`src/rtl/dar_arbiter.sv`:
```
`default_nettype none
// ============================================================================
// Module : dar_arbiter
// Two-port round-robin arbiter sharing a 4x8 register array between A and B,
// with MAX_BURST-bounded ownership and registered grant/ack/read-data returns.
// Rev    : 1.0
// ============================================================================
module dar_arbiter #(
  parameter int unsigned DW        = 8,
  parameter int unsigned AW        = 2,
  parameter int unsigned MAX_BURST = 4
) (
  input  logic          clk,
  input  logic          rst_n,
  input  logic          a_req,
  input  logic          a_we,
  input  logic [AW-1:0] a_addr,
  input  logic [DW-1:0] a_wdata,
  output logic          a_gnt,
  output logic          a_ack,
  output logic [DW-1:0] a_rdata,
  input  logic          b_req,
  input  logic          b_we,
  input  logic [AW-1:0] b_addr,
  input  logic [DW-1:0] b_wdata,
  output logic          b_gnt,
  output logic          b_ack,
  output logic [DW-1:0] b_rdata,
  output logic          rf_w_en,
  output logic          rf_r_en,
  output logic [AW-1:0] rf_addr,
  output logic [DW-1:0] rf_data_in,
  input  logic [DW-1:0] rf_data_out
);

  typedef enum logic [1:0] {
    IDLE  = 2'd0,
    OWN_A = 2'd1,
    OWN_B = 2'd2
  } state_e;

  localparam logic [3:0] c_MAX_BURST = 4'(MAX_BURST);

  state_e        state_q, state_d;
  logic [3:0]    burst_cnt_q, burst_cnt_d;
  logic          last_owner_q, last_owner_d;  // 1 = B owned last
  logic          a_ack_q, a_ack_d, b_ack_q, b_ack_d;
  logic [DW-1:0] a_rdata_q, a_rdata_d, b_rdata_q, b_rdata_d;

  logic          w_own_a, w_own_b, w_own_req, w_oth_req, w_access, w_we;
  logic [AW-1:0] w_addr;
  logic [DW-1:0] w_wdata;
  logic [3:0]    w_cnt_inc;

  always_comb begin
    w_own_a   = (state_q == OWN_A);
    w_own_b   = (state_q == OWN_B);
    w_own_req = (w_own_a & a_req) | (w_own_b & b_req);
    w_oth_req = (w_own_a & b_req) | (w_own_b & a_req);
    w_access  = w_own_req;
    w_we      = w_own_a ? a_we    : b_we;
    w_addr    = w_own_a ? a_addr  : b_addr;
    w_wdata   = w_own_a ? a_wdata : b_wdata;
    w_cnt_inc = burst_cnt_q + 4'd1;
  end

  always_comb begin
    state_d      = state_q;
    burst_cnt_d  = burst_cnt_q;
    last_owner_d = last_owner_q;
    a_ack_d      = w_access & w_own_a;
    b_ack_d      = w_access & w_own_b;
    a_rdata_d    = a_rdata_q;
    b_rdata_d    = b_rdata_q;

    if (w_access && !w_we) begin
      if (w_own_a) a_rdata_d = rf_data_out;
      else         b_rdata_d = rf_data_out;
    end

    case (state_q)
      IDLE: begin
        if (a_req && b_req) state_d = last_owner_q ? OWN_A : OWN_B;
        else if (a_req)     state_d = OWN_A;
        else if (b_req)     state_d = OWN_B;
      end
      OWN_A, OWN_B: begin
        if (w_own_req) begin
          burst_cnt_d = w_cnt_inc;
          // Burst limit only forces a handover when the other side is waiting.
          if (w_cnt_inc == c_MAX_BURST) begin
            burst_cnt_d = 4'd0;
            if (w_oth_req) begin
              state_d      = w_own_a ? OWN_B : OWN_A;
              last_owner_d = w_own_b;
            end
          end
        end else begin
          burst_cnt_d  = 4'd0;
          last_owner_d = w_own_b;
          if (w_oth_req) state_d = w_own_a ? OWN_B : OWN_A;
          else           state_d = IDLE;
        end
      end
      default: state_d = IDLE;
    endcase
  end

  always_ff @(posedge clk or negedge rst_n) begin
    if (!rst_n) begin
      state_q      <= IDLE;
      burst_cnt_q  <= 4'd0;
      last_owner_q <= 1'b1;
      a_ack_q      <= 1'b0;
      b_ack_q      <= 1'b0;
      a_rdata_q    <= '0;
      b_rdata_q    <= '0;
    end else begin
      state_q      <= state_d;
      burst_cnt_q  <= burst_cnt_d;
      last_owner_q <= last_owner_d;
      a_ack_q      <= a_ack_d;
      b_ack_q      <= b_ack_d;
      a_rdata_q    <= a_rdata_d;
      b_rdata_q    <= b_rdata_d;
    end
  end

  assign a_gnt      = w_own_a;
  assign b_gnt      = w_own_b;
  assign a_ack      = a_ack_q;
  assign b_ack      = b_ack_q;
  assign a_rdata    = a_rdata_q;
  assign b_rdata    = b_rdata_q;
  assign rf_w_en    = w_access & w_we;
  assign rf_r_en    = w_access & ~w_we;
  assign rf_addr    = w_access ? w_addr : '0;
  assign rf_data_in = (w_access && w_we) ? w_wdata : '0;

endmodule
`default_nettype wire
```
`config.mk`:
```
export PLATFORM = ihp-sg13g2
export DESIGN_NAME = dar_arbiter
export DESIGN_NICKNAME = d
export VERILOG_FILES = /design/src/rtl/dar_arbiter.sv
export SDC_FILE = /design/constraint.sdc
export NUM_CORES = 1
export LEC_CHECK = 0
export BUFFER_PORTS_ARGS = -buffer_cell sg13g2_buf_4
export CAP_MARGIN = 30
export CORE_AREA = 20 20 85 104
export DETAILED_ROUTE_END_ITERATION = 7
export DIE_AREA = 0 0 105 124
export PLACE_DENSITY_LB_ADDON = 0.25
export SYNTH_ARGS = -nofsm -noshare
export SYNTH_HDL_FRONTEND = slang
export SYNTH_SLANG_ARGS = --single-unit
```
`constraint.sdc`:
```
create_clock -name clk -period 1.14 [get_ports clk]
set_input_delay 0.228 -clock clk [delete_from_list [all_inputs] [get_ports clk]]
set_output_delay 0.228 -clock clk [all_outputs]
set_load 0.05 [all_outputs]
```
`ihp-sg13g2_excerpts/config.mk`:
```
# Excerpt of ihp-sg13g2/config.mk
# The design's config.mk overrides what is set with ?=.
export DONT_USE_CELLS += \
sg13g2_lgcp_1 \
sg13g2_sighold \
sg13g2_slgcp_1 \
sg13g2_dfrbp_2
export IO_PLACER_V ?= Metal2
export IO_PLACER_H ?= Metal3
export MIN_ROUTING_LAYER    ?= Metal2
export MAX_ROUTING_LAYER    ?= Metal5
```
`ihp-sg13g2_excerpts/tech.lef`:
```
# Excerpt of ihp-sg13g2/lef/sg13g2_tech.lef
LAYER Metal1
  TYPE ROUTING ;
  DIRECTION HORIZONTAL ;
  PITCH 0.42 ;
  WIDTH 0.16 ;
END Metal1
LAYER Metal2
  TYPE ROUTING ;
  DIRECTION VERTICAL ;
  PITCH 0.48 ;
  WIDTH 0.20 ;
END Metal2
LAYER Metal3
  TYPE ROUTING ;
  DIRECTION HORIZONTAL ;
  PITCH 0.42 ;
  WIDTH 0.20 ;
END Metal3
LAYER Metal4
  TYPE ROUTING ;
  DIRECTION VERTICAL ;
  PITCH 0.48 ;
  WIDTH 0.20 ;
END Metal4
LAYER Metal5
  TYPE ROUTING ;
  DIRECTION HORIZONTAL ;
  PITCH 0.42 ;
  WIDTH 0.20 ;
END Metal5
# Excerpt of ihp-sg13g2/lef/sg13g2_stdcell.lef
SITE CoreSite
  CLASS CORE ;
  SIZE 0.48 BY 3.78 ;
END CoreSite
```
`ihp-sg13g2_excerpts/setRC.tcl`:
```
# Excerpt of ihp-sg13g2/setRC.tcl
# kohm/um and pF/um, for estimates until the routed wires are extracted.
set_layer_rc -layer Metal2 -resistance 2.53519E-03 -capacitance 1.69121E-04
set_layer_rc -layer Metal3 -resistance 1.54329E-03 -capacitance 1.82832E-04
set_layer_rc -layer Metal4 -resistance 6.31424E-04 -capacitance 1.66454E-04
set_layer_rc -layer Metal5 -resistance 6.84051E-04 -capacitance 8.57431E-05
set_wire_rc -signal -resistance 2.07259E-03 -capacitance 1.73072E-04
set_wire_rc -clock -resistance 2.48603E-03 -capacitance 1.44812E-04
```
`ihp-sg13g2_excerpts/cells.lib`:
```
/* Parts of the Liberty data used for synthesis and timing (excerpt, values as in the source).
   Cells: for some kinds of gate, the type with the most total area after synthesis of run 1. It
   also covers part of the worst setup path after synthesis of run 1. Delay tables are given for
   some arcs of that path, cut to the rows and columns near its slews and loads. The other tables
   are samples, cut to their first index points. Everything else is left out. */
/* ihp-sg13g2/lib/sg13g2_stdcell_typ_1p20V_25C.lib */
library (sg13g2_stdcell_typ_1p20V_25C) {
  delay_model : table_lookup;
  capacitive_load_unit (1,pf);
  leakage_power_unit : "1pW";
  time_unit : "1ns";
  voltage_unit : "1V";
  nom_temperature : 25;
  nom_voltage : 1.2;
  operating_conditions (sg13g2_stdcell_typ_1p20V_25C) {
    process : 1;
    temperature : 25;
    voltage : 1.2;
  }
  lu_table_template (TIMING_DELAY_7x7ds1) {
    variable_1 : input_net_transition;
    variable_2 : total_output_net_capacitance;
  }
  power_lut_template (passive_POWER_7x1ds1) {
    variable_1 : input_transition_time;
  }
  cell (sg13g2_a21oi_1) {
    area : 9.072;
    cell_leakage_power : 114.477;
    pin (Y) {
      direction : "output";
      function : "!((A1*A2)+B1)";
      timing () {
        related_pin : "A1";
        timing_sense : negative_unate;
        timing_type : combinational;
        cell_rise (TIMING_DELAY_7x7ds1) {
          index_1 ("0.0186, 0.0966");
          index_2 ("0.039, 0.0648, 0.108");
          values ( \
            "0.268736, 0.417645, 0.666346", \
            "0.301619, 0.450773, 0.700058" \
          );
        }
      }
    }
    pin (A1) {
      direction : "input";
      capacitance : 0.00301392;
    }
    pin (A2) {
      direction : "input";
      capacitance : 0.00304949;
    }
    pin (B1) {
      direction : "input";
      capacitance : 0.00287829;
    }
  }
  cell (sg13g2_buf_2) {
    area : 9.072;
    pin (X) {
      direction : "output";
      function : "A";
      timing () {
        related_pin : "A";
        timing_sense : positive_unate;
        timing_type : combinational;
        cell_rise (TIMING_DELAY_7x7ds1) {
          index_1 ("0.0186, 0.0966, 0.174");
          index_2 ("0.001, 0.0468, 0.078");
          values ( \
            "0.0560683, 0.126202, 0.169967", \
            "0.0935084, 0.164723, 0.20844", \
            "0.117733, 0.190429, 0.234213" \
          );
        }
      }
    }
    pin (A) {
      direction : "input";
      capacitance : 0.00261926;
    }
  }
  cell (sg13g2_dfrbpq_1) {
    area : 48.9888;
    cell_leakage_power : 510.516;
    pin (Q) {
      direction : "output";
      function : "IQ";
      timing () {
        related_pin : "CLK";
        timing_sense : non_unate;
        timing_type : rising_edge;
        cell_rise (TIMING_DELAY_7x7ds1) {
          index_1 ("0.0186, 0.0966, 0.174");
          index_2 ("0.001, 0.0234");
          values ( \
            "0.156312, 0.221556", \
            "0.193883, 0.259702", \
            "0.219552, 0.28525" \
          );
        }
      }
    }
    pin (CLK) {
      direction : "input";
      capacitance : 0.00276968;
      internal_power () {
        rise_power (passive_POWER_7x1ds1) {
          index_1 ("0.0186, 0.0966, 0.174");
          values ( \
            "0.0110468, 0.0106605, 0.0106869" \
          );
        }
      }
    }
    pin (D) {
      direction : "input";
      capacitance : 0.00141962;
    }
    pin (RESET_B) {
      direction : "input";
      capacitance : 0.00508666;
    }
    ff (IQ,IQN) {
      clear : "RESET_B'";
      clocked_on : "CLK";
      next_state : "D";
    }
  }
  cell (sg13g2_inv_1) {
    area : 5.4432;
    pin (Y) {
      direction : "output";
      function : "!(A)";
      timing () {
        related_pin : "A";
        timing_sense : negative_unate;
        timing_type : combinational;
        cell_rise (TIMING_DELAY_7x7ds1) {
          index_1 ("0.0186, 0.0966, 0.174");
          index_2 ("0.001, 0.0234, 0.039");
          values ( \
            "0.0205647, 0.0848969, 0.128137", \
            "0.0398334, 0.127379, 0.172342", \
            "0.0494593, 0.16103, 0.211237" \
          );
        }
      }
    }
    pin (A) {
      direction : "input";
      capacitance : 0.00286745;
    }
  }
  cell (sg13g2_mux2_1) {
    area : 18.144;
    cell_leakage_power : 246.339;
    pin (X) {
      direction : "output";
      function : "(!S*A0)+(S*A1)";
    }
    pin (A0) {
      direction : "input";
      capacitance : 0.00278055;
    }
    pin (A1) {
      direction : "input";
      capacitance : 0.00288461;
    }
    pin (S) {
      direction : "input";
      capacitance : 0.00505031;
    }
  }
  cell (sg13g2_nand2_1) {
    area : 7.2576;
    cell_leakage_power : 81.2456;
    pin (Y) {
      direction : "output";
      function : "!(A*B)";
      timing () {
        related_pin : "B";
        timing_sense : negative_unate;
        timing_type : combinational;
        cell_fall (TIMING_DELAY_7x7ds1) {
          index_1 ("0.0186, 0.0966, 0.174");
          index_2 ("0.001, 0.0234, 0.039");
          values ( \
            "0.0350609, 0.128175, 0.191859", \
            "0.0596944, 0.16506, 0.229528", \
            "0.0739712, 0.196359, 0.264002" \
          );
        }
      }
    }
    pin (A) {
      direction : "input";
      capacitance : 0.00288593;
    }
    pin (B) {
      direction : "input";
      capacitance : 0.00297812;
    }
  }
  cell (sg13g2_nand2b_1) {
    area : 9.072;
    pin (Y) {
      direction : "output";
      function : "!(!A_N*B)";
      timing () {
        related_pin : "B";
        timing_sense : negative_unate;
        timing_type : combinational;
        cell_fall (TIMING_DELAY_7x7ds1) {
          index_1 ("0.0186, 0.0966");
          index_2 ("0.001, 0.0234");
          values ( \
            "0.0378554, 0.132506", \
            "0.0611691, 0.167966" \
          );
        }
      }
    }
    pin (A_N) {
      direction : "input";
      capacitance : 0.00224218;
    }
    pin (B) {
      direction : "input";
      capacitance : 0.00302537;
    }
  }
  cell (sg13g2_o21ai_1) {
    area : 9.072;
    cell_leakage_power : 126.64;
    pin (Y) {
      direction : "output";
      function : "!((A1+A2)*B1)";
    }
    pin (A1) {
      direction : "input";
      capacitance : 0.00337155;
    }
    pin (A2) {
      direction : "input";
      capacitance : 0.0033406;
    }
    pin (B1) {
      direction : "input";
      capacitance : 0.00320963;
    }
  }
}
```
**The excerpt's cells in the synthesized netlist of run 1**

Instances and area:

| cell type | number | total area (sq um) |
|---|---|---|
| dfrbpq_1 | 25 | 1224.7 |
| mux2_1 | 17 | 308.4 |
| nand2_1 | 24 | 174.2 |
| a21oi_1 | 14 | 127.0 |
| o21ai_1 | 6 | 54.4 |
| inv_1 | 9 | 49.0 |
| buf_2 | 3 | 27.2 |
| nand2b_1 | 1 | 9.1 |
| types not in the excerpt (18) | 28 | 319.3 |
| all cells | 127 | 2293.4 |

**Worst setup path after synthesis of run 1, arc by arc**

OpenSTA, ideal clock, no wires.

- Kind: reg2out
- Launch clock arrival: 0.0000 ns

Arcs:

| cell type | timing arc | edge in and out | input slew (ns) | fanout | output load (pF) | cell delay (ns) |
|---|---|---|---|---|---|---|
| dfrbpq_1 | CLK->Q | rise->rise | 0.0000 | 2 | 0.0049 | 0.1587 |
| buf_2 | A->X | rise->rise | 0.0322 | 10 | 0.0309 | 0.1086 |
| nand2b_1 | B->Y | rise->fall | 0.0735 | 4 | 0.0102 | 0.0967 |
| inv_1 | A->Y | fall->rise | 0.0764 | 2 | 0.0058 | 0.0522 |
| buf_2 | A->X | rise->rise | 0.0426 | 10 | 0.0779 | 0.1816 |
| nand2_1 | B->Y | rise->fall | 0.1669 | 1 | 0.0030 | 0.0837 |
| a21oi_1 | A1->Y | fall->rise | 0.0478 | 1 | 0.0500 | 0.3446 |

- Data arrival time: 1.0260 ns
- Data required time: 0.9120 ns
- Slack: -0.1140 ns

==> results of run 1 <==
## what timing repair did
item                                    4_1_cts  5_1_grt
endpoints found under the setup margin       14       17
pin swaps                                     1        2
gates resized for setup                      22       10
setup buffers                                 6        2
## power groups by stage
stage	combinational [mW]	clock, mW	sequential, mW
after detailed placement	1.38	0	1.74
after global placement	1.35	0	1.74
after global routing	1.55	0.391	1.75
final	1.47	0.356	1.73
after floorplan	0.416	0	2.14
after CTS	1.44	0.362	1.73
## critical path, cell delays in order, from the launching register on
cell and delay [ns]:
dfrbpq_2 0.21, nand3b_1 0.13, inv_1 0.06, a22oi_1 0.10, buf_4 0.12, a21oi_2 0.09
buf_8 0.11
## through the flow
step / util [%] / power, mW / hold WS, ns / TNS [ns]
2_1_floorplan: - / 2.56 / 0.285 / -0.570
3_3_place_gp: 65.3 / 3.09 / 0.302 / 0
3_5_place_dp: 65.3 / 3.12 / 0.310 / 0
4_1_cts: 70.4 / 3.54 / 0.209 / -0.769
5_1_grt: 71.8 / 3.69 / 0.209 / -2.02
6_report: 71.8 / 3.56 / 0.216 / -0.717
## flip-flops by register name, indices dropped and copies added (netlist names)
register / flops
a_ack: 1
a_rdata: 8
b_ack: 1
b_rdata: 8
burst_cnt_q: 4
last_owner_q: 1
state_q: 2
## synth_stat cells (2+ instances only)
cell      instances  area (um2)
a221oi_1          2        29.0
nor2_1            3        21.8
nor3_1            3        27.2
a21o_1            2        25.4
dfrbpq_1         25        1220
mux2_1           17         308
buf_2             3        27.2
a21oi_1          14         127
inv_1             9        49.0
nand3_1           3        27.2
nand2_1          24         174
nand3b_1          3        38.1
o21ai_1           6        54.4
## area by class of cell
cell class	instances	area [um2]	share of cell area, %
repair buffers	92	1300	35.1
inverters	9	52.6	1.43
multi-input cells	87	1030	27.8
clock buffers	5	72.6	1.97
flip-flops and latches	25	1230	33.3
clock inverters	3	16.3	0.442
## metal layers
layer	up-vias	part of all wire [%]	wire length (um)	track usage, %
Metal1	640	-	-	-
Metal2	569	51	3020	16.0
Metal3	17	48	2860	10.9
Metal4	0	1.0	61	0
Metal5	-	0	0	0
## worst max-delay path by stage
stage	start	to	cells past startpoint
after global placement	a_req	rf_data_in[7]	7
after floorplan	state_q[0]	rf_data_in[3]	6
after detailed placement	b_req	rf_data_in[3]	7
final	state_q[0]	rf_data_in[7]	6
after global routing	state_q[1]	rf_data_in[5]	6
after CTS	state_q[1]	rf_data_in[0]	6
## cell families after synthesis
| kind of cell | Yosys count |
|---|---|
| AOI/OAI and AO/OA | 25 |
| xor gates and xnor gates | 1 |
| buffers and inverters | 15 |
| DFF | 25 |
| muxes | 17 |
| and+or+nand+nor | 44 |
==> results.md, run 1 <==
* WL/cell at 26.9 um
* Setup CP Type: register to output port
* Internal Power at 2.42 mW
* Slew @ Worst Pin at 0.218 ns
* Vias after detailed routing at 1,226
* Hold Vio Cnt, Final at 0
* Total Routing Usage GR at 6.58%
* Pre-CTS setup slack at 0.00840 ns
* Chip width at around 110 um
* I/O pin total at 66
* Largest family of logic cells by synthesized area: simple AND/OR/NAND/NOR gates
* DRT antenna net count at 0
* Hold WC Path Type: primary input to asynchronous set/reset pin
* First drt pass iteration count at 4
* DR vias/cell at ~5.5
* Core area at 0.00514 mm2
* Clk slew on worst S/H paths at 0.05 ns
* Max FO, Critical Path at 5
* GPL Wtd Cong at 0.614
* Switching Share at 32.0%
* Largest net degree at the start of global routing at 9
* First-pass GRT wire length at 9230 um
* Peak VDD IR at between 0.006 and 0.007 V
* R2R setup slack at around 0.13 ns
* Inserted Clock Buffers at 5
* Multiplexer share of the synthesized area at a little over an eighth
* Critical path required time at approximately 0.9 ns
* Setup-failing EPs final at 12
* Xor/xnor cell area share of the yosys netlist at 0.633%
* Post-synth cell types at 26
* Max Clock Skew at 0.00515 ns
* Seq/Total Area, Yosys at a little over half
* Worst EP arrival at 1.00 ns
* Slew margin rel. at 91.3%
* Final global-route overflow total at 0
* Core Rows at 21
* Maximum clock rate at 815 MHz
* # port buffers at 65
* Fin crit share at 108%
* Antenna diode count at 0
* Synthesized area at 0.00229 mm2
* Commonest non-fill, non-tap cell in the layout: buf_4
* Static Leakage at 130 nW
* Hold buffer count at cts at 0
* Max-fanout violation count at 0
* Total Nets Final at around 250
* Vias in the first global route at 1,313
* Final worst slack at -0.0866 ns
* Reg power frac at 48.6%
* Clk buf depth at 2
* Total of max-cap violations at 0
* Failing checks: negative setup slack
* Post-synthesis compound-gate area fraction at 10.8%
* Initial antenna violation count at 0
* Setup crit end kind: output port
* Post-detail-place hpwl at 4710 um
* Synth Net Count at 161
* Initial drt markers at 81
* Depth of the CTS H-tree at 2
* Clock tree sinks at 25
* Cell count of the worst reg-to-reg path at 5
* Die Ht at around 120 um
* Design area at 0.00369 mm2
* DP Cell Count at 206
* Placed inst area at 0.00336 mm2
* Startpoint types: register
* Syn Area/Cell at 18.1 um2
* Outcome: finished with violations
* Commonest non-fill, non-tap cells in the layout: buf_4, nand2_1, dfrbpq_1, mux2_1, buf_1
* Power Dens Cells at between 900 and 1000 mW/mm2
* Reg2reg end: state_q[1]
* RSZ-0062 raised after global routing: true
* Layout area overhead at 61.0%
* Final worst path period need at 1.23 ns
* N_taps at 0
* CTS tree: done
* Ys flop type: dfrbpq_1
* Clock power share at 10.0%
* Total die area at 0.0130 mm2
* Cells after Synth at about 130
* Pins over their slew limit at 0
* #FFs+latches synth at 25
* Syn. warnings at 1
* Drt total wl at 5940 um
* Comb power frac at 41.4%
* Post-Layout Cell Count at 221
* Skew-Pair Late Insertion Delay at 0.19 ns
* R2R Path Start: burst_cnt_q[1]
* Filler instances at 219
* Starting Density at between 40% and 50%
* Switch Pwr at 1.14 mW
* Share of layout cells above drive strength 1 at 45.7%
* Remaining DRCs at 0
* Clk root buf: buf_4
* Simple-Gate Fraction of Synth Area at between 10% and 20%
No activity file was read; power rests on OpenSTA's default activity.
==> run 2: changes to the inputs <==
CELL_PAD_IN_SITES_DETAIL_PLACEMENT = 0   (was default)
CELL_PAD_IN_SITES_GLOBAL_PLACEMENT = 1   (was default)
CORE_AREA = 20 20 93 114   (was 20 20 85 104)
DIE_AREA = 0 0 113 134   (was 0 0 105 124)
==> run 2 against run 1 <==
Compared with the run above: the flow still finishes with violations (negative setup slack); non-clock buffer count rose by 1; worst hold slack got worse by 0.0021 ns; count of clock-buffer cells in the layout did not move; fmax fell by 5.2%; via count fell by 0.33%; cell count rose by 0.45%; combinational power barely moved; total power fell by 0.60%; first-iteration DRC count fell by 33%; critical path depth did not move; sequential power barely moved.
==> results.md, run 2 (synthesized netlist as in run 1, its figures left out) <==
* Vias in the first global route at 1,318 (was 1,313)
* DR vias/cell at 5.50 (was 5.55)
* N_taps at 0 (unchanged)
* Peak VDD IR at 0.00781 V (was 0.00689 V)
* Drt total wl at 6070 um (was 5940 um)
* Commonest non-fill, non-tap cells in the layout: buf_4, dfrbpq_1, nand2_1, buf_1, mux2_1 (was buf_4, nand2_1, dfrbpq_1, mux2_1, buf_1)
* Total die area at 0.0151 mm2 (was 0.0130 mm2)
* Max FO, Critical Path at 5 (unchanged)
* Commonest non-fill, non-tap cell in the layout: buf_4 (unchanged)
* Slew margin rel. at 90.9% (was 91.3%)
* # port buffers at 65 (unchanged)
* Final global-route overflow total at 0 (unchanged)
* Post-detail-place hpwl at 4860 um (was 4710 um)
* Setup-failing EPs final at 12 (unchanged)
* Clock tree sinks at 25 (unchanged)
* Skew-Pair Late Insertion Delay at 0.19 ns (about the same)
* Static Leakage at 214 nW (was 130 nW)
* Reg power frac at 48.8% (was 48.6%)
* Final core occ at 56.0% (was 71.8%)
* Power Dens Cells at 959 mW/mm2 (was 963 mW/mm2)
* Initial drt markers at 54 (was 81)
* Critical path required time at 0.91 ns (about the same)
* Final worst path period need at 1.29 ns (was 1.23 ns)
* Switching Share at 31.9% (was 32.0%)
* Largest net degree at the start of global routing at 9 (unchanged)
* Hold buffer count at cts at 0 (unchanged)
* Maximum clock rate at 773 MHz (was 815 MHz)
* Total Nets Final at 255 (was 254)
* Total of max-cap violations at 0 (unchanged)
* Depth of the CTS H-tree at 2 (unchanged)
* Inserted Clock Buffers at 5 (unchanged)
* Clock power share at 10.1% (was 10.0%)
* Final worst slack at -0.154 ns (was -0.0866 ns)
* Cell count of the worst reg-to-reg path at 6 (was 5)
* Slew @ Worst Pin at 0.228 ns (was 0.218 ns)
* RSZ-0062 raised after global routing: true (unchanged)
* Max Clock Skew at 0.00205 ns (was 0.00515 ns)
* Vias after detailed routing at 1,222 (was 1,226)
* DP Cell Count at 206 (unchanged)
* Post-Layout Cell Count at 222 (was 221)
* CTS tree: done (unchanged)
* Internal Power at 2.41 mW (was 2.42 mW)
* Comb power frac at 41.1% (was 41.4%)
* Fin crit share at 113% (was 108%)
* DRT antenna net count at 0 (unchanged)
* First drt pass iteration count at 4 (unchanged)
* Clk slew on worst S/H paths at 0.05 ns (about the same)
* Antenna diode count at 0 (unchanged)
* Worst EP arrival at 1.07 ns (was 1.00 ns)
* Hold Vio Cnt, Final at 0 (unchanged)
* Die Ht at 134 um (was 124 um)
* WL/cell at 27.4 um (was 26.9 um)
* Remaining DRCs at 0 (unchanged)
* Failing checks: negative setup slack (unchanged)
* Total Routing Usage GR at 5.82% (was 6.58%)
* Clk buf depth at 2 (unchanged)
* Setup CP Type: register to output port (unchanged)
* Setup crit end kind: output port (unchanged)
* I/O pin total at 66 (unchanged)
* Hold WC Path Type: primary input to register (was primary input to asynchronous set/reset pin)
* Switch Pwr at 1.13 mW (was 1.14 mW)
* GPL Wtd Cong at 0.570 (was 0.614)
* Starting Density at 34.9% (was 44.6%)
* Layout area overhead at 60.7% (was 61.0%)
* Pins over their slew limit at 0 (unchanged)
* Chip width at 113 um (was 105 um)
* Share of layout cells above drive strength 1 at 45.5% (was 45.7%)
* Core Rows at 24 (was 21)
* Core area at 0.00658 mm2 (was 0.00514 mm2)
* Clk root buf: buf_4 (unchanged)
* Max-fanout violation count at 0 (unchanged)
* Outcome: finished with violations (unchanged)
* First-pass GRT wire length at 9350 um (was 9230 um)
* Startpoint types: register (unchanged)
* Initial antenna violation count at 0 (unchanged)
* Hold path depth at 3
run 2: worst max-delay path: stages (launching register included):
cell      delay [ns]
dfrbpq_2        0.20
nand3b_1        0.14
inv_1           0.07
a22oi_1         0.11
buf_2           0.14
a21oi_2         0.09
buf_8           0.11
run 2: power by group through the flow:
stage / registers, mW / logic (mW) / clock network [mW]
after floorplan: 2.14 / 0.416 / 0
after global placement: 1.73 / 1.36 / 0
after detailed placement: 1.74 / 1.37 / 0
after CTS: 1.73 / 1.44 / 0.365
after global routing: 1.75 / 1.54 / 0.395
final: 1.73 / 1.45 / 0.357
run 2: metal layers:
layer   vias to the layer above  wire length, um  GRT usage [%]
Metal1                      642                -              -
Metal2                      558             3130           14.8
Metal4                        0              102              0
Metal5                        -                0              0
Metal3                       22             2840           9.17
run 2: path summary, 6_finish.rpt:
path | slack, ns | end | startpoint
worst min register to register | 0.32 | burst_cnt_q[1] | burst_cnt_q[1]
min in group asynchronous | 0.23 | b_rdata[1] | rst_n
worst max-delay path | -0.15 | rf_data_in[6] | state_q[0]
worst max register to register | 0.10 | a_rdata[5] | state_q[0]
worst min-delay path | 0.21 | state_q[1] | b_req
max in group asynchronous | 0.62 | b_rdata[2] | rst_n
run 2: metrics by stage:
step	worst slack, ns	area, um2	total power, mW	setup TNS (ns)	hold WS (ns)
floorplan	-0.114	2320	2.56	-0.570	0.285
global placement	0.0254	3350	3.09	0	0.302
detailed placement	0.00970	3350	3.11	0	0.313
CTS	-0.0899	3630	3.54	-0.849	0.208
global route	-0.246	3690	3.68	-2.53	0.212
finish	-0.154	3690	3.54	-1.36	0.214
run 2: what timing repair did:
action	4_1_cts	5_1_grt
gates resized for setup	26	8
endpoints found under the setup margin	14	16
pin swaps	1	2
setup buffers	5	5
run 2: final cells by class:
cell class | instances | area, um2
inverters | 9 | 50.8
clock inverters | 3 | 16.3
flip-flops and latches | 25 | 1230
multi-input cells | 87 | 1040
fillers | 362 | 2890
repair buffers | 93 | 1280
clock buffers | 5 | 72.6
==> run 3: changes to the inputs <==
SETUP_SLACK_MARGIN = 0.4   (was default)
==> run 3 against run 2 <==
Compared with the run above: the flow still finishes with violations (negative setup slack); highest routed layer unchanged; flip-flop and latch count did not move; critical path type unchanged; critical endpoint is now rf_data_in[1]; cell area rose by 13%; combinational power rose by 31%.
==> results.md, run 3 (synthesized netlist as in run 1, its figures left out) <==
* Failing checks: negative setup slack (unchanged)
* Core Rows at 24 (unchanged)
* Core area at 0.00658 mm2 (unchanged)
* Power Total at 4.09 mW (was 3.54 mW)
* Pins over their slew limit at 0 (unchanged)
* Metal2 WL at 3520 um (was 3130 um)
* CP max stage cell: dfrbpq_2 (unchanged)
* WL/cell at 26.8 um (was 27.4 um)
* Cell count of the worst reg-to-reg path at 6 (unchanged)
* Vias after detailed routing at 1,257 (was 1,222)
* Post-route setup TNS at -0.784 ns (was -1.36 ns)
* DP Cell Count at 203 (was 206)
* Total die area at 0.0151 mm2 (unchanged)
* Largest net degree at the start of global routing at 9 (unchanged)
* Setup CP Type: register to output port (unchanged)
* Largest stage delay on the critical path at 0.20 ns (about the same)
* Hold Vio Cnt, Final at 0 (unchanged)
* Post-detail-place hpwl at 4800 um (was 4860 um)
* I/O pin total at 66 (unchanged)
* Total Routing Usage GR at 5.81% (was 5.82%)
* Static Leakage at 199 nW (was 214 nW)
* Maximum clock rate at 816 MHz (was 773 MHz)
* Slew @ Worst Pin at 0.217 ns (was 0.228 ns)
* Max FO, Critical Path at 7 (was 5)
* Inserted Clock Buffers at 5 (unchanged)
* Depth of the CTS H-tree at 2 (unchanged)
* Setup crit end kind: output port (unchanged)
* Chip width at 113 um (unchanged)
* N_taps at 0 (unchanged)
* Design area at 0.00417 mm2 (was 0.00369 mm2)
* Clock tree sinks at 25 (unchanged)
* Slew margin rel. at 91.3% (was 90.9%)
* Commonest non-fill, non-tap cell in the layout: buf_4 (unchanged)
* Power Dens Cells at 979 mW/mm2 (was 959 mW/mm2)
* Reg2reg end: b_rdata[3] (was a_rdata[5])
* Metal3 global-route usage at 9.22% (was 9.17%)
* # port buffers at 65 (unchanged)
* Share of layout cells above drive strength 1 at 55.5% (was 45.5%)
* GPL Wtd Cong at 0.563 (was 0.570)
* Startpoint types: register (unchanged)
* Final global-route overflow total at 0 (unchanged)
* Setup-failing EPs final at 12 (unchanged)
* Peak VDD IR at 0.00451 V (was 0.00781 V)
* DR vias/cell at 5.28 (was 5.50)
* R2R setup slack at 0.19 ns (was 0.10 ns)
* Placed inst area at 0.00340 mm2 (was 0.00335 mm2)
* Min-Delay Endpoint: state_q[1] (unchanged)
* Initial drt markers at 70 (was 54)
* Max-fanout violation count at 0 (unchanged)
* R2R Path Start: state_q[0] (unchanged)
* Hold WC Path Type: primary input to register (unchanged)
* First-pass GRT wire length at 9350 um (about the same)
* Critical path required time at 0.91 ns (about the same)
* Hold_sp: a_req (was b_req)
* Crit path cell chain: nand3b_1 > inv_1 > a22oi_1 > buf_8 > a21oi_2 > buf_8 (was nand3b_1 > inv_1 > a22oi_1 > buf_2 > a21oi_2 > buf_8)
* Worst EP arrival at 1.00 ns (was 1.07 ns)
* Die Ht at 134 um (unchanged)
* Final worst path period need at 1.23 ns (was 1.29 ns)
* Clk slew on worst S/H paths at 0.05 ns (about the same)
* Total of max-cap violations at 0 (unchanged)
* Initial antenna violation count at 0 (unchanged)
* Max Clock Skew at 0.00101 ns (was 0.00205 ns)
* Final worst slack at -0.0851 ns (was -0.154 ns)
* Pre-CTS setup slack at 0.0156 ns (was 0.00970 ns)
* Antenna diode count at 0 (unchanged)
* Metal4 Use GR at 0% (unchanged)
* Skew-Pair Late Insertion Delay at 0.19 ns (about the same)
* Hold path depth at 2 (was 3)
* Cell mode on critical path: buf_8
* Total Nets Final at 271 (was 255)
* Post-Layout Cell Count at 238 (was 222)
* Clk buf depth at 2 (unchanged)
* Starting Density at 34.9% (unchanged)
* DR WL Metal4 at 31 um (was 102 um)
* Vias in the first global route at 1,337 (was 1,318)
* Outcome: finished with violations (unchanged)
* Drt total wl at 6380 um (was 6070 um)
* Remaining DRCs at 0 (unchanged)
* Commonest non-fill, non-tap cells in the layout: buf_4, buf_8, buf_1, dfrbpq_2, nand2_1 (was buf_4, dfrbpq_1, nand2_1, buf_1, mux2_1)
* DRT antenna net count at 0 (unchanged)
* Most used routing layer: Metal2 (unchanged)
* RSZ-0062 raised after global routing: true (unchanged)
* Clk root buf: buf_4 (unchanged)
* First drt pass iteration count at 4 (unchanged)
* GR Util Metal2 at 14.7% (was 14.8%)
* CTS tree: done (unchanged)
* Fin crit share at 107% (was 113%)
* Wire length on Metal3 at 2830 um (was 2840 um)
* Layout area overhead at 82.0% (was 60.7%)
## run 3: cell count changes in the layout (fill, tap and decap cells not counted), sizes merged
cell  previous run  this run
buf             98       114
## run 3: repair_timing
action	4_1_cts	5_1_grt
hold buffers	0	0
pin swaps	6	11
gates resized for setup	56	23
setup endpoints to repair	53	55
setup buffers	8	19
## run 3: worst max path at each step
stage               startpoint            end  slack [ns]  cells after the start
floorplan           state_q[1]        rf_r_en        0.04                      3
global placement         b_req  rf_data_in[1]        0.04                      7
detailed placement       b_req  rf_data_in[1]        0.02                      7
CTS                 state_q[1]  rf_data_in[1]       -0.08                      6
global route        state_q[1]  rf_data_in[1]       -0.17                      6
finish              state_q[0]  rf_data_in[1]       -0.09                      6
## run 3: per-stage QoR
step / utilization, % / hold WS, ns
after floorplan: - / 0.297
after global placement: 51.7 / 0.311
after detailed placement: 51.7 / 0.312
after CTS: 59.7 / 0.202
after global routing: 63.5 / 0.206
final: 63.5 / 0.206
## run 3: layout make-up
cell class / count / area, um2
fillers: 325 / 2400
repair buffers: 109 / 1710
flip-flops and latches: 25 / 1260
multi-input cells: 87 / 1060
clock buffers: 5 / 72.6
inverters: 9 / 56.2
clock inverters: 3 / 16.3
## run 3: per-layer routing
layer	up-vias	share of wire, %
Metal5	-	0
Metal4	0	0.49
Metal3	10	44
Metal2	572	55
Metal1	675	-
## run 3: report_power, final
group	switching (mW)	internal [mW]
clock	0.188	0.170
sequential	0.162	1.66
combinational	0.903	0.999
total	1.25	2.83
## run 3: critical path: cells and delay by family (launching register included)
kind	cells	cell delay [ns]
buffers and inverters	3	0.30
flip-flops	1	0.20
AO/OA/AOI/OAI	2	0.18
AND/OR/NAND/NOR	1	0.12
